**src/rtl/mem_port_arbiter.sv**
```systemverilog
`default_nettype none
// =============================================================================
// mem_port_arbiter : shares one BRAM port between fetch and load/store, decodes
//                    MMIO, extracts load lanes and builds store byte enables.
// Revision 1.0
// =============================================================================
module mem_port_arbiter (
  input  logic        clk,
  input  logic        reset,
  input  logic        instrReq,
  input  logic [31:0] instrAddr,
  output logic        instrValid,
  output logic        instrErr,
  output logic [31:0] instrData,
  input  logic        dataReq,
  input  logic [31:0] dataAddr,
  input  logic [1:0]  memOp,
  input  logic [1:0]  memSize,
  input  logic [31:0] storeData,
  output logic        dataValid,
  output logic        dataErr,
  output logic [31:0] loadData,
  output logic        bramEn,
  output logic [3:0]  bramWe,
  output logic [29:0] bramAddr,
  output logic [31:0] bramWdata,
  input  logic [31:0] bramRdata,
  input  logic [31:0] inReg,
  output logic [31:0] outReg
);
  localparam logic [1:0]  MEM_DISABLE      = 2'b00;
  localparam logic [1:0]  MEM_READ_SEXT    = 2'b01;
  localparam logic [1:0]  MEM_READ_ZEXT    = 2'b10;
  localparam logic [1:0]  MEM_WRITE        = 2'b11;
  localparam logic [1:0]  SIZE_BYTE        = 2'b00;
  localparam logic [1:0]  SIZE_HALF        = 2'b01;
  localparam logic [1:0]  SIZE_WORD        = 2'b10;
  localparam logic [31:0] CPU_BRAM_END     = 32'h007F_FF00;
  localparam logic [31:0] READ_REG_INPUT   = 32'h0200_0000;
  localparam logic [31:0] WRITE_REG_OUTPUT = 32'h0200_0100;

  typedef enum logic [1:0] {IDLE = 2'd0, ACCESS = 2'd1, WAIT = 2'd2, DONE = 2'd3} state_t;

  state_t      state_q, state_d;
  logic        lastInstr_q, lastInstr_d;
  logic        srcData_q, srcData_d;
  logic        mmio_q, mmio_d;
  logic [1:0]  op_q, op_d;
  logic [1:0]  size_q, size_d;
  logic [1:0]  lane_q, lane_d;
  logic [3:0]  be_q, be_d;
  logic [31:0] wrep_q, wrep_d;

  logic        instrValid_q, instrValid_d, instrErr_q, instrErr_d;
  logic [31:0] instrData_q, instrData_d;
  logic        dataValid_q, dataValid_d, dataErr_q, dataErr_d;
  logic [31:0] loadData_q, loadData_d;
  logic        bramEn_q, bramEn_d;
  logic [3:0]  bramWe_q, bramWe_d;
  logic [29:0] bramAddr_q, bramAddr_d;
  logic [31:0] bramWdata_q, bramWdata_d;
  logic [31:0] outReg_q, outReg_d;

  logic        w_dataPend, w_grantData, w_store;
  logic        w_inBram, w_isIn, w_isOut, w_dataErr, w_instrErr, w_err;
  logic [31:0] w_addr;
  logic [3:0]  w_be;
  logic [31:0] w_wrep;
  logic [31:0] w_src, w_ext;
  logic [7:0]  w_byte;
  logic [15:0] w_half;

  // lastInstr_q set means fetch won the previous grant, so data wins a tie
  assign w_dataPend  = dataReq && (memOp != MEM_DISABLE);
  assign w_grantData = w_dataPend && (!instrReq || lastInstr_q);
  assign w_store     = (memOp == MEM_WRITE);
  assign w_inBram    = (dataAddr <= CPU_BRAM_END);
  assign w_isIn      = (dataAddr == READ_REG_INPUT);
  assign w_isOut     = (dataAddr == WRITE_REG_OUTPUT);
  assign w_dataErr   = (memSize == 2'b11)
                     || ((memSize == SIZE_HALF) && dataAddr[0])
                     || ((memSize == SIZE_WORD) && (dataAddr[1:0] != 2'b00))
                     || !(w_inBram || w_isIn || w_isOut)
                     || (!w_store && w_isOut)
                     || (w_store && w_isIn);
  assign w_instrErr  = (instrAddr[1:0] != 2'b00) || (instrAddr > CPU_BRAM_END);
  assign w_err       = w_grantData ? w_dataErr : w_instrErr;
  assign w_addr      = w_grantData ? dataAddr : instrAddr;

  always_comb begin
    w_be   = 4'b0000;
    w_wrep = 32'h0;
    case (memSize)
      SIZE_BYTE: begin
        w_be   = 4'b0001 << dataAddr[1:0];
        w_wrep = {4{storeData[7:0]}};
      end
      SIZE_HALF: begin
        w_be   = dataAddr[1] ? 4'b1100 : 4'b0011;
        w_wrep = {2{storeData[15:0]}};
      end
      SIZE_WORD: begin
        w_be   = 4'b1111;
        w_wrep = storeData;
      end
      default: ;
    endcase
  end

  assign w_src  = mmio_q ? inReg : bramRdata;
  assign w_byte = w_src[{lane_q, 3'b000} +: 8];
  assign w_half = lane_q[1] ? w_src[31:16] : w_src[15:0];

  always_comb begin
    w_ext = 32'h0;
    case (size_q)
      SIZE_BYTE: w_ext = (op_q == MEM_READ_SEXT) ? {{24{w_byte[7]}}, w_byte} : {24'h0, w_byte};
      SIZE_HALF: w_ext = (op_q == MEM_READ_SEXT) ? {{16{w_half[15]}}, w_half} : {16'h0, w_half};
      SIZE_WORD: w_ext = w_src;
      default:   w_ext = 32'h0;
    endcase
  end

  always_comb begin
    state_d      = state_q;
    lastInstr_d  = lastInstr_q;
    srcData_d    = srcData_q;
    mmio_d       = mmio_q;
    op_d         = op_q;
    size_d       = size_q;
    lane_d       = lane_q;
    be_d         = be_q;
    wrep_d       = wrep_q;
    instrValid_d = instrValid_q;
    instrErr_d   = instrErr_q;
    instrData_d  = instrData_q;
    dataValid_d  = dataValid_q;
    dataErr_d    = dataErr_q;
    loadData_d   = loadData_q;
    bramEn_d     = bramEn_q;
    bramWe_d     = bramWe_q;
    bramAddr_d   = bramAddr_q;
    bramWdata_d  = bramWdata_q;
    outReg_d     = outReg_q;

    case (state_q)
      IDLE: begin
        if (w_dataPend || instrReq) begin
          lastInstr_d = !w_grantData;
          srcData_d   = w_grantData;
          if (w_err) begin
            state_d = DONE;
            if (w_grantData) begin
              dataValid_d = 1'b1;
              dataErr_d   = 1'b1;
              loadData_d  = 32'h0;
            end else begin
              instrValid_d = 1'b1;
              instrErr_d   = 1'b1;
              instrData_d  = 32'h0;
            end
          end else begin
            state_d = ACCESS;
            op_d    = w_grantData ? memOp : MEM_READ_ZEXT;
            size_d  = w_grantData ? memSize : SIZE_WORD;
            lane_d  = w_addr[1:0];
            mmio_d  = w_grantData && !w_inBram;
            be_d    = w_be;
            wrep_d  = w_wrep;
            if (!(w_grantData && !w_inBram)) begin
              bramEn_d    = 1'b1;
              bramAddr_d  = w_addr[31:2];
              bramWe_d    = (w_grantData && w_store) ? w_be : 4'b0000;
              bramWdata_d = (w_grantData && w_store) ? w_wrep : 32'h0;
            end
          end
        end
      end
      ACCESS: begin
        state_d  = WAIT;
        bramEn_d = 1'b0;
        bramWe_d = 4'b0000;
        if (mmio_q && (op_q == MEM_WRITE)) begin
          for (int k = 0; k < 4; k++) begin
            if (be_q[k]) outReg_d[8*k +: 8] = wrep_q[8*k +: 8];
          end
        end
      end
      WAIT: begin
        state_d = DONE;
        if (srcData_q) begin
          dataValid_d = 1'b1;
          dataErr_d   = 1'b0;
          if (op_q != MEM_WRITE) loadData_d = w_ext;
        end else begin
          instrValid_d = 1'b1;
          instrErr_d   = 1'b0;
          instrData_d  = bramRdata;
        end
      end
      DONE: begin
        state_d      = IDLE;
        instrValid_d = 1'b0;
        instrErr_d   = 1'b0;
        dataValid_d  = 1'b0;
        dataErr_d    = 1'b0;
      end
      default: state_d = IDLE;
    endcase
  end

  always_ff @(posedge clk or negedge reset) begin
    if (!reset) begin
      state_q      <= IDLE;
      lastInstr_q  <= 1'b1;
      srcData_q    <= 1'b0;
      mmio_q       <= 1'b0;
      op_q         <= MEM_DISABLE;
      size_q       <= SIZE_BYTE;
      lane_q       <= 2'b00;
      be_q         <= 4'b0000;
      wrep_q       <= 32'h0;
      instrValid_q <= 1'b0;
      instrErr_q   <= 1'b0;
      instrData_q  <= 32'h0;
      dataValid_q  <= 1'b0;
      dataErr_q    <= 1'b0;
      loadData_q   <= 32'h0;
      bramEn_q     <= 1'b0;
      bramWe_q     <= 4'b0000;
      bramAddr_q   <= 30'h0;
      bramWdata_q  <= 32'h0;
      outReg_q     <= 32'h0;
    end else begin
      state_q      <= state_d;
      lastInstr_q  <= lastInstr_d;
      srcData_q    <= srcData_d;
      mmio_q       <= mmio_d;
      op_q         <= op_d;
      size_q       <= size_d;
      lane_q       <= lane_d;
      be_q         <= be_d;
      wrep_q       <= wrep_d;
      instrValid_q <= instrValid_d;
      instrErr_q   <= instrErr_d;
      instrData_q  <= instrData_d;
      dataValid_q  <= dataValid_d;
      dataErr_q    <= dataErr_d;
      loadData_q   <= loadData_d;
      bramEn_q     <= bramEn_d;
      bramWe_q     <= bramWe_d;
      bramAddr_q   <= bramAddr_d;
      bramWdata_q  <= bramWdata_d;
      outReg_q     <= outReg_d;
    end
  end

  assign instrValid = instrValid_q;
  assign instrErr   = instrErr_q;
  assign instrData  = instrData_q;
  assign dataValid  = dataValid_q;
  assign dataErr    = dataErr_q;
  assign loadData   = loadData_q;
  assign bramEn     = bramEn_q;
  assign bramWe     = bramWe_q;
  assign bramAddr   = bramAddr_q;
  assign bramWdata  = bramWdata_q;
  assign outReg     = outReg_q;

endmodule
`default_nettype wire

```
**config.mk**
```make
export PLATFORM = asap7
export DESIGN_NAME = mem_port_arbiter
export DESIGN_NICKNAME = d
export VERILOG_FILES = /design/src/rtl/mem_port_arbiter.sv
export SDC_FILE = /design/constraint.sdc
export NUM_CORES = 1
export LEC_CHECK = 0
export BUFFER_PORTS_ARGS = -buffer_cell BUFx4_ASAP7_75t_R
export CORE_MARGIN = 1
export CORE_UTILIZATION = 55
export CORNER = WC
export CTS_CLUSTER_DIAMETER = 50
export CTS_CLUSTER_SIZE = 12
export DETAILED_ROUTE_END_ITERATION = 8
export HOLD_SLACK_MARGIN = 12.0
export PLACE_DENSITY = 0.84
export SKIP_CTS_REPAIR_TIMING = 1
export SLEW_MARGIN = 20
export SYNTH_ARGS = -nofsm -noshare
export SYNTH_HDL_FRONTEND = slang
export SYNTH_SLANG_ARGS = --single-unit
```
**constraint.sdc**
```tcl
# times in ps, capacitances in fF
create_clock -name clk -period 670 [get_ports clk]
set_input_delay 100.5 -clock clk [delete_from_list [all_inputs] [get_ports clk]]
set_output_delay 100.5 -clock clk [all_outputs]
set_load 1 [all_outputs]
```
==> flow_summary.ini, run 1 <==
[sta]
post-route-min-period_ps = 550
fin_crit_sh_pct = 82.2
slew_violations = 0
grt_setup_unrepaired = false
clock_skew_ps = 8.11
postLayoutSetupSlackWorst_ps = 120
slew_headroom_pct = 27.5
hold_violations = 0
fmax_mhz = 1820
fin_tns_setup_ps = 0
worstMarginPinSlew_ps = 232
setup_viol = 0

[floorplan]
die_area_um2 = 391
die_y_um = 19.8
rows = 65
fp.coreArea_um2 = 311
die_w_um = 19.8
pin_count = 335
initial_utilization_pct = 55.9

[route]
top_layer = M5
drtIter0Drc = 378
wl_m2_mm = 1.45
wl_per_cell_um = 2.34
drtAntennaViolNets = 0
wl_m3_mm = 2.12
wl_m4_um = 690
drt_wl_total_mm = 4.47
vias = 14000
vias_per_cell = 7.32
post-route-drc-count = 0
dr.pass1.iters = 5

[hold_path]
holdPathStages = 4
whs_endpoint = op_q[0]
holdCritPathClass = input pin to flip-flop
hold_start = memOp[0]

[pwr]
powerDensity_mw_per_mm2 = 5650
p_clk_share_pct = 13.7
pwr-share-seq_pct = 36.9
p_leak_uw = 2.51
combPwrFrac_pct = 49.3
peakVddDrop_v = 0.00199
switching_share_pct = 37.0
intPower_uw = 790
p_switching_uw = 465

[cts]
clock_sinks = 214
clk_path_buf_depth = 3
clk_latency_ps = 135
cts_buffers = 21
cts_tree = built
cts-root-buf = BUFx4
clk_pin_slew_ps = 27
h-tree-depth = 1

[critical_path]
cp_top_family = simple AND/OR/NAND/NOR gates
reg2regPathDepth = 6
cp.arrival_ps = 653
required_ps = 773
worst-path-buf-inv = 1
crit-reg2reg-launch = state_q[0]
worst-path-max-fanout = 27
worstSetupPathType = flip-flop to flip-flop
r2r-end = wrep_q[17]
reg2reg_slack_ps = 120
cp_slowest_cell = OR2x2
critPathCaptureType = flip-flop
cp-start-kind = flip-flop
cp_slowest_stage_delay_ps = 110
worstPathCellList = BUFx2 > AND2x2 > NAND2x1 > AO31x2 > OR2x2 > OA21x2

[synthesis]
ys_seq_area_share_pct = 46.7
synth_area_leaders = DFFASRHQNx1 (47%), OAI21x1 (6.7%), OA21x2 (5.9%), INVx1 (4.8%), NAND2x1 (4.4%)
synth_area_per_cell_um2 = 0.142
yosys_warnings = 1
yosysTopAreaCell = DFFASRHQNx1
netlist.area_leader.share_pct = 46.7
synth_cell_type_count = 37
synth_area_um2 = 174
syn_inst = 1220
ys_async_sr_fraction_pct = 100
synthFlopType = DFFASRHQNx1
synth-seq-cells = 214

[finish]
final_layout_size_suffix_gt1_share_pct = 38.5
diodes = 0
nets = 1948
area_growth_pct = 28.2
fillers = 1601

[global_route]
grt_pass1_wl_mm = 6.73
gr-usage-all-layers_pct = 13.4
grt_pass1_vias = 12600
overflow = 0
grt_start_max_net_pins = 68

[flow_run]
cap_violations = 0

[placement]
post-place-ws_ps = 27.2
hpwl_mm = 3.47
gp_congestion = 0.602
port_buffers = 334

[status]
outcome = complete, no violations
## routing by layer
metal / up-vias / global-route usage (%)
M5: 0 / 3.41
M7: - / 0
M2: 7529 / 30.6
M6: 0 / 0
M3: 1249 / 26.8
M4: 214 / 5.11
M1: 4985 / -
## worst min-delay path: cells and delay by family
family	cells	cell delay, ps
buf+inv	2	50
simple gates	1	25
compound gates	1	12
## per-stage QoR
step           power, µW  hold WS (ps)  util, %  area (µm²)  std cells
2_1_floorplan        906          57.7        -         183       1433
6_report            1260          31.3     71.6         223       1909
3_5_place_dp        1080          82.0     69.6         216       1851
3_3_place_gp        1070          81.6     69.6         216       1851
5_1_grt             1300          23.9     71.6         223       1909
4_1_cts             1250         -34.1     70.8         220       1873
## worst max-delay path by stage
stage / start / to / depth (start not counted)
finish: state_q[0] / wrep_q[17] / 6
global route: state_q[0] / wrep_q[17] / 6
CTS: state_q[0] / wrep_q[13] / 6
detailed placement: dataAddr[3] / wrep_q[5] / 8
global placement: dataAddr[2] / wrep_q[19] / 7
floorplan: dataAddr[2] / mmio_q / 8
## registers in the layout, summed over array words and instances, names as in the netlist, 2 cells and up
name,flops
outReg,32
be_q,4
loadData,32
wrep_q,32
op_q,2
bramWdata,32
bramAddr,30
state_q,2
instrData,32
bramWe,4
size_q,2
lane_q,2
## cell type report
| class | instances | area (µm²) | share of cell area (%) |
|---|---|---|---|
| clock buffers | 22 | 3.63 | 1.63 |
| repair buffers | 405 | 40.1 | 18.0 |
| flip-flops and latches | 214 | 81.1 | 36.4 |
| well taps | 130 | 3.79 | 1.70 |
| tie cells | 214 | 9.36 | 4.20 |
| inverters | 191 | 8.37 | 3.76 |
| multi-input cells | 733 | 76.3 | 34.3 |
## cell families after synthesis
| family | Yosys count | share of synthesized area [%] |
|---|---|---|
| other | 1 | 0.0252 |
| buffers and inverters | 272 | 9.38 |
| flip-flops | 214 | 46.7 |
| AND/OR/NAND/NOR | 306 | 16.0 |
| XOR/XNOR | 1 | 0.0923 |
| AO/OA/AOI/OAI | 426 | 27.8 |
## power groups by stage
stage	registers (µW)	logic (µW)	clock network (µW)
after floorplan	453	453	0
after global placement	467	607	0
after detailed placement	470	614	0
after CTS	464	615	174
after global routing	470	646	182
final	464	620	173
## synth_stat cells, drive strengths merged (17+ instances only)
library cell / n
OR3: 24
OA211: 17
AOI21: 50
OAI22: 32
OAI21: 100
INV: 191
AND3: 52
BUF: 81
DFFASRHQN: 214
AO21: 86
NAND2: 88
AO22: 25
AND2: 83
OA21: 100
## cells in the final DEF, fill, tap and decap left out, types with 5 or more instances in the layout
cell         instances
AND2x2              83
AND3x1              52
AND4x1              13
AO21x1              57
AO21x2              29
AO22x1              24
AOI21x1             50
BUFx2               54
BUFx3                7
BUFx4              336
BUFx6f               5
BUFx8               20
DFFASRHQNx1        214
INVx1              190
NAND2x1             87
NOR2x1               6
OA211x2             17
OA21x2             100
OA222x2              7
OAI21x1            100
OAI22x1             32
OR2x2               13
OR3x1               24
OR4x1               14
OR5x1                7
TIEHIx1            214
Power figures use the tool's default switching activity.
==> run 2, diff against run 1 <==
--- a/config.mk
+++ b/config.mk
@@ -7,13 +7,13 @@
 export LEC_CHECK = 0
 export BUFFER_PORTS_ARGS = -buffer_cell BUFx4_ASAP7_75t_R
 export CORE_MARGIN = 1
-export CORE_UTILIZATION = 55
+export CORE_UTILIZATION = 50
 export CORNER = WC
 export CTS_CLUSTER_DIAMETER = 50
 export CTS_CLUSTER_SIZE = 12
 export DETAILED_ROUTE_END_ITERATION = 8
 export HOLD_SLACK_MARGIN = 12.0
-export PLACE_DENSITY = 0.84
+export PLACE_DENSITY = 0.81
 export SKIP_CTS_REPAIR_TIMING = 1
 export SLEW_MARGIN = 20
 export SYNTH_ARGS = -nofsm -noshare
==> constraint.sdc (replaced) <==
# times in ps, capacitances in fF
create_clock -name clk -period 455 [get_ports clk]
set_input_delay 68.25 -clock clk [delete_from_list [all_inputs] [get_ports clk]]
set_output_delay 68.25 -clock clk [all_outputs]
set_load 1 [all_outputs]
==> run 2 against run 1 <==
  * Setup slack lost 110 ps
  * Via count up 4.1%
  * Sequential cell count stayed put
  * Wire length grew 4.1%
  * Sequential power is 46% higher
  * Sequential share of layout area down 2.3 points
  * Largest cell class unchanged
  * Hold slack got worse by 13 ps
  * Die area is 9.0% higher
==> flow_summary.ini, run 2 (synthesis gave the netlist of run 1 again) <==
[global_route]
grt_pass1_vias = 12600
overflow = 0
gr-usage-all-layers_pct = 12.3
grt_start_max_net_pins = 88
grt_pass1_wl_mm = 6.82

[critical_path]
cp.arrival_ps = 549
cp_top_family = compound AO/OA/AOI/OAI gates
reg2reg_slack_ps = 6
reg2regPathDepth = 6
crit-reg2reg-launch = lane_q[1]
worstPathCellList = INVx1 > OA211x2 > OR3x1 > AO21x2 > OA211x2 > OAI22x1
cp_slowest_cell = DFFASRHQNx1
worstSetupPathType = flip-flop to flip-flop
worst-path-buf-inv = 1
cp-start-kind = flip-flop
r2r-end = loadData[8]
critPathCaptureType = flip-flop
worst-path-max-fanout = 8
cp_slowest_stage_delay_ps = 108
cp_common_cell = OA211x2
required_ps = 554

[sta]
slew_violations = 0
setup_viol = 0
post-route-min-period_ps = 449
grt_setup_unrepaired = true
fin_crit_sh_pct = 98.7
fmax_mhz = 2230
hold_violations = 0
worstMarginPinSlew_ps = 188
clock_skew_ps = 8.67
slew_headroom_pct = 41.3
worst_hold_slack_ps = 18.8

[cts]
cts-root-buf = BUFx4
clk_pin_slew_ps = 27
clock_sinks = 214
cts_tree = built
h-tree-depth = 1
clk_path_buf_depth = 3
clk_latency_ps = 135
cts_buffers = 21

[route]
drtIter0Drc = 289
drtAntennaViolNets = 0
drt_wl_total_mm = 4.65
dr.pass1.iters = 4
vias_per_cell = 7.01
post-route-drc-count = 0
vias = 14600
wl_per_cell_um = 2.24

[placement]
hpwl_mm = 3.55
gp_congestion = 0.647
port_buffers = 334

[floorplan]
fp.coreArea_um2 = 341
pin_count = 335
initial_utilization_pct = 50.9
rows = 68
die_y_um = 20.6
die_w_um = 20.6
die_area_um2 = 426

[pwr]
peakVddDrop_v = 0.00338
p_leak_uw = 2.80
powerDensity_mw_per_mm2 = 8040

[status]
outcome = complete, no violations

[hold_path]
hold_start = inReg[2]
holdPathStages = 4
holdCritPathClass = input pin to flip-flop
whs_endpoint = loadData[2]

[finish]
fillers = 1726
diodes = 0
final_layout_size_suffix_gt1_share_pct = 44.1
area_growth_pct = 36.8
mostFrequentLayoutCell = BUFx4
postLayoutCoreUtil_pct = 69.7
layout_common_cells = BUFx4 (336), DFFASRHQNx1 (214), TIEHIx1 (214)
nets = 2108

[flow_run]
cap_violations = 0
==> run 2: per-stage QoR <==
step	cells	worst slack (ps)	power [µW]	TNS, ps	cell area, µm²
after floorplan	1433	-55.7	1340	-6713	184
after global placement	1945	-91.7	1630	-14775	225
after detailed placement	1945	-99.5	1640	-15162	225
after CTS	1967	-16.1	1890	-390	229
after global routing	2075	-4.62	1980	-26.5	238
final	2075	5.72	1910	0	238
==> run 2: how the worst max path moves through the flow <==
stage | start | end | slack [ps] | depth (start not counted)
2_1_floorplan | dataAddr[2] | wrep_q[11] | -56 | 8
3_3_place_gp | dataAddr[2] | size_q[0] | -92 | 9
3_5_place_dp | dataAddr[18] | size_q[0] | -99 | 9
4_1_cts | lastInstr_q | bramWdata[9] | -16 | 8
5_1_grt | mmio_q | loadData[3] | -5 | 8
6_report | lane_q[1] | loadData[8] | 6 | 6
==> run 2: cell type report <==
cell class              count  area, µm²  share of cell area [%]
inverters                 191       8.38                    3.53
multi-input cells         734       77.1                    32.4
well taps                 136       3.97                    1.67
tie cells                 214       9.36                    3.94
flip-flops and latches    214       81.1                    34.1
repair buffers            564       54.1                    22.8
clock buffers              22       3.63                    1.53
==> run 2: worst register-to-register path, delay by kind of cell (launching register included) <==
family,cells,stage delay [ps]
AO/OA/AOI/OAI,4,215
AND/OR/NAND/NOR,1,52
buffers and inverters,1,38
flip-flops,1,108
==> run 2: routing by layer <==
| metal | vias up | wire, µm | track usage [%] |
|---|---|---|---|
| M1 | 5306 | - | - |
| M2 | 7786 | 1540 | 29.0 |
| M3 | 1253 | 2210 | 23.6 |
| M4 | 208 | 716 | 5.23 |
| M5 | 2 | 190 | 3.10 |
| M6 | 0 | 0 | 0 |
| M7 | - | 0 | 0 |
==> run 2: power breakdown <==
| part | leakage, µW | switching, µW | internal (µW) |
|---|---|---|---|
| Combinational | 2.25 | 461 | 513 |
| Clock | 0.0677 | 136 | 120 |
| Sequential | 0.480 | 103 | 575 |
| Total | 2.80 | 700 | 1210 |
==> run 3, diff against run 2 <==
--- a/config.mk
+++ b/config.mk
@@ -7,13 +7,15 @@
 export LEC_CHECK = 0
 export BUFFER_PORTS_ARGS = -buffer_cell BUFx4_ASAP7_75t_R
 export CORE_MARGIN = 1
-export CORE_UTILIZATION = 50
+export CORE_UTILIZATION = 51
 export CORNER = WC
+export CTS_BUF_LIST = BUFx8_ASAP7_75t_R
 export CTS_CLUSTER_DIAMETER = 50
 export CTS_CLUSTER_SIZE = 12
 export DETAILED_ROUTE_END_ITERATION = 8
 export HOLD_SLACK_MARGIN = 12.0
-export PLACE_DENSITY = 0.81
+export MAX_ROUTING_LAYER = M5
+export PLACE_DENSITY = 0.82
 export SKIP_CTS_REPAIR_TIMING = 1
 export SLEW_MARGIN = 20
 export SYNTH_ARGS = -nofsm -noshare
==> constraint.sdc (replaced) <==
# times in ps, capacitances in fF
create_clock -name clk -period 455 [get_ports clk]
set_input_delay 91 -clock clk [delete_from_list [all_inputs] [get_ports clk]]
set_output_delay 91 -clock clk [all_outputs]
set_load 1 [all_outputs]
==> run 3 against run 2 <==
  * Via count is 4.2% lower
  * Sequential share of layout area is 0.95 points higher
  * Cell area is 2.7% lower
  * First-iteration DRC count is 12% higher
  * Core utilization is 1.3 points lower
  * Non-clock buffer count is 102 lower
  * Sequential cell count stayed put
  * Maximum frequency is 0.84% lower
  * Power is 0.14% lower
  * Wire length is 4.1% lower
==> flow_summary.ini, run 3 (synthesis gave the netlist of run 1 again) <==
[cts]
cts_buffers = 21
clk_path_buf_depth = 3
cts-root-buf = BUFx8
clk_latency_ps = 115
clock_sinks = 214
cts_tree = built
clk_pin_slew_ps = 23
h-tree-depth = 1

[critical_path]
cp_common_cell = OR5x1
cp_slowest_cell = OR5x1
critPathCaptureType = flip-flop
worst-path-max-fanout = 32
worst-path-buf-inv = 2
cp.depth = 8
cp.arrival_ps = 556
required_ps = 558
cp-start-kind = input pin
worstPathCellList = BUFx4 > OR4x1 > OR5x1 > OR5x1 > AO22x2 > BUFx3 > AND3x1 > AO21x2
worstSetupPathType = input pin to flip-flop
cp_slowest_stage_delay_ps = 81
reg2regPathDepth = 9
cp_top_family = simple AND/OR/NAND/NOR gates

[route]
post-route-drc-count = 0
vias_per_cell = 7.07
wl_per_cell_um = 2.26
drtAntennaViolNets = 0
dr.pass1.iters = 5
drtIter0Drc = 324
drt_wl_total_mm = 4.46
vias = 14000

[placement]
gp_congestion = 0.687
placedCellCount = 1932
port_buffers = 334
hpwl_mm = 3.54
placed_cell_area_um2 = 224
post-place-ws_ps = -128

[global_route]
grt_pass1_vias = 12700
grt_start_max_net_pins = 82
grt_pass1_wl_mm = 6.76
gr-usage-all-layers_pct = 16.4
overflow = 0

[sta]
fin_tns_setup_ps = 0
slew_violations = 0
fmax_mhz = 2210
clock_skew_ps = 9.15
fin_crit_sh_pct = 99.6
grt_setup_unrepaired = true
setup_viol = 0
post-route-min-period_ps = 453
hold_violations = 0
worstMarginPinSlew_ps = 175
postLayoutSetupSlackWorst_ps = 1.92
slew_headroom_pct = 45.3

[pwr]
powerDensity_mw_per_mm2 = 8250
p_leak_uw = 2.74
finalPower_uw = 1910
peakVddDrop_v = 0.00433

[finish]
final_layout_size_suffix_gt1_share_pct = 40.9
fin_cells = 1974
layout_common_cells = BUFx4 (332), DFFASRHQNx1 (214), TIEHIx1 (214)
diodes = 0
nets = 2006
design_area_um2 = 231
mostFrequentLayoutCell = BUFx4
fillers = 1797
area_growth_pct = 33.1

[hold_path]
holdCritPathClass = input pin to asynchronous set/reset pin

[floorplan]
die_w_um = 20.5
pin_count = 335
rows = 68
initial_utilization_pct = 51.4
fp.coreArea_um2 = 338
die_area_um2 = 418
die_y_um = 20.5

[flow_run]
cap_violations = 0

[status]
outcome = complete, no violations
-- run 3: cell count changes in the layout (fill, tap and decap cells not counted), moves of 4 or more --
cell | previous run | this run
BUFx5 | 5 | 1
BUFx2 | 172 | 71
BUFx6f | 32 | 28
BUFx4 | 336 | 332
BUFx12f | 1 | 8
-- run 3: final cells by class --
cell class	instances	area (µm²)	area share, %
Clock buffer	22	3.85	1.66
Clock inverter	1	0.0729	0.0315
Inverter	191	8.37	3.62
Multi-Input combinational cell	734	77.0	33.3
Sequential cell	214	81.1	35.1
Tap cell	136	3.97	1.72
Tie cell	214	9.36	4.05
Timing Repair Buffer	462	47.5	20.5
-- run 3: stage by stage --
step	util, %	hold WS, ps
final	68.4	18.8
after global routing	68.4	15.3
after CTS	67.4	-15.3
after detailed placement	66.3	82.2
after global placement	66.3	81.1
after floorplan	-	48.2
-- run 3: tightest hold or removal path, stage by stage --
cell    delay, ps
BUFx2          19
BUFx2          24
BUFx10         42
-- run 3: power by group --
| part | switching [µW] | leakage (µW) | internal (µW) | total (µW) |
|---|---|---|---|---|
| sequential | 104 | 0.480 | 575 | 679 |
| combinational | 454 | 2.18 | 507 | 964 |
| clock | 136 | 0.0737 | 129 | 265 |
| total | 694 | 2.74 | 1210 | 1910 |
-- run 3: final timing paths --
check / end / slack, ps / from
max in group asynchronous: bramAddr[25] / 263 / reset
max reg2reg: bramWdata[23] / 9 / lastInstr_q
max: bramWdata[23] / 2 / dataAddr[18]
min reg2reg: instrData[13] / 82 / instrData[13]
min in group clk: instrData[6] / 21 / bramRdata[6]
min: outReg[10] / 19 / reset
-- run 3: metal layers --
metal	vias up	track usage (%)	wire length, µm
M7	-	-	0
M6	0	-	0
M5	0	3.44	224
M4	207	4.26	596
M3	1072	24.9	2110
M2	7568	29.3	1530
M1	5103	-	-
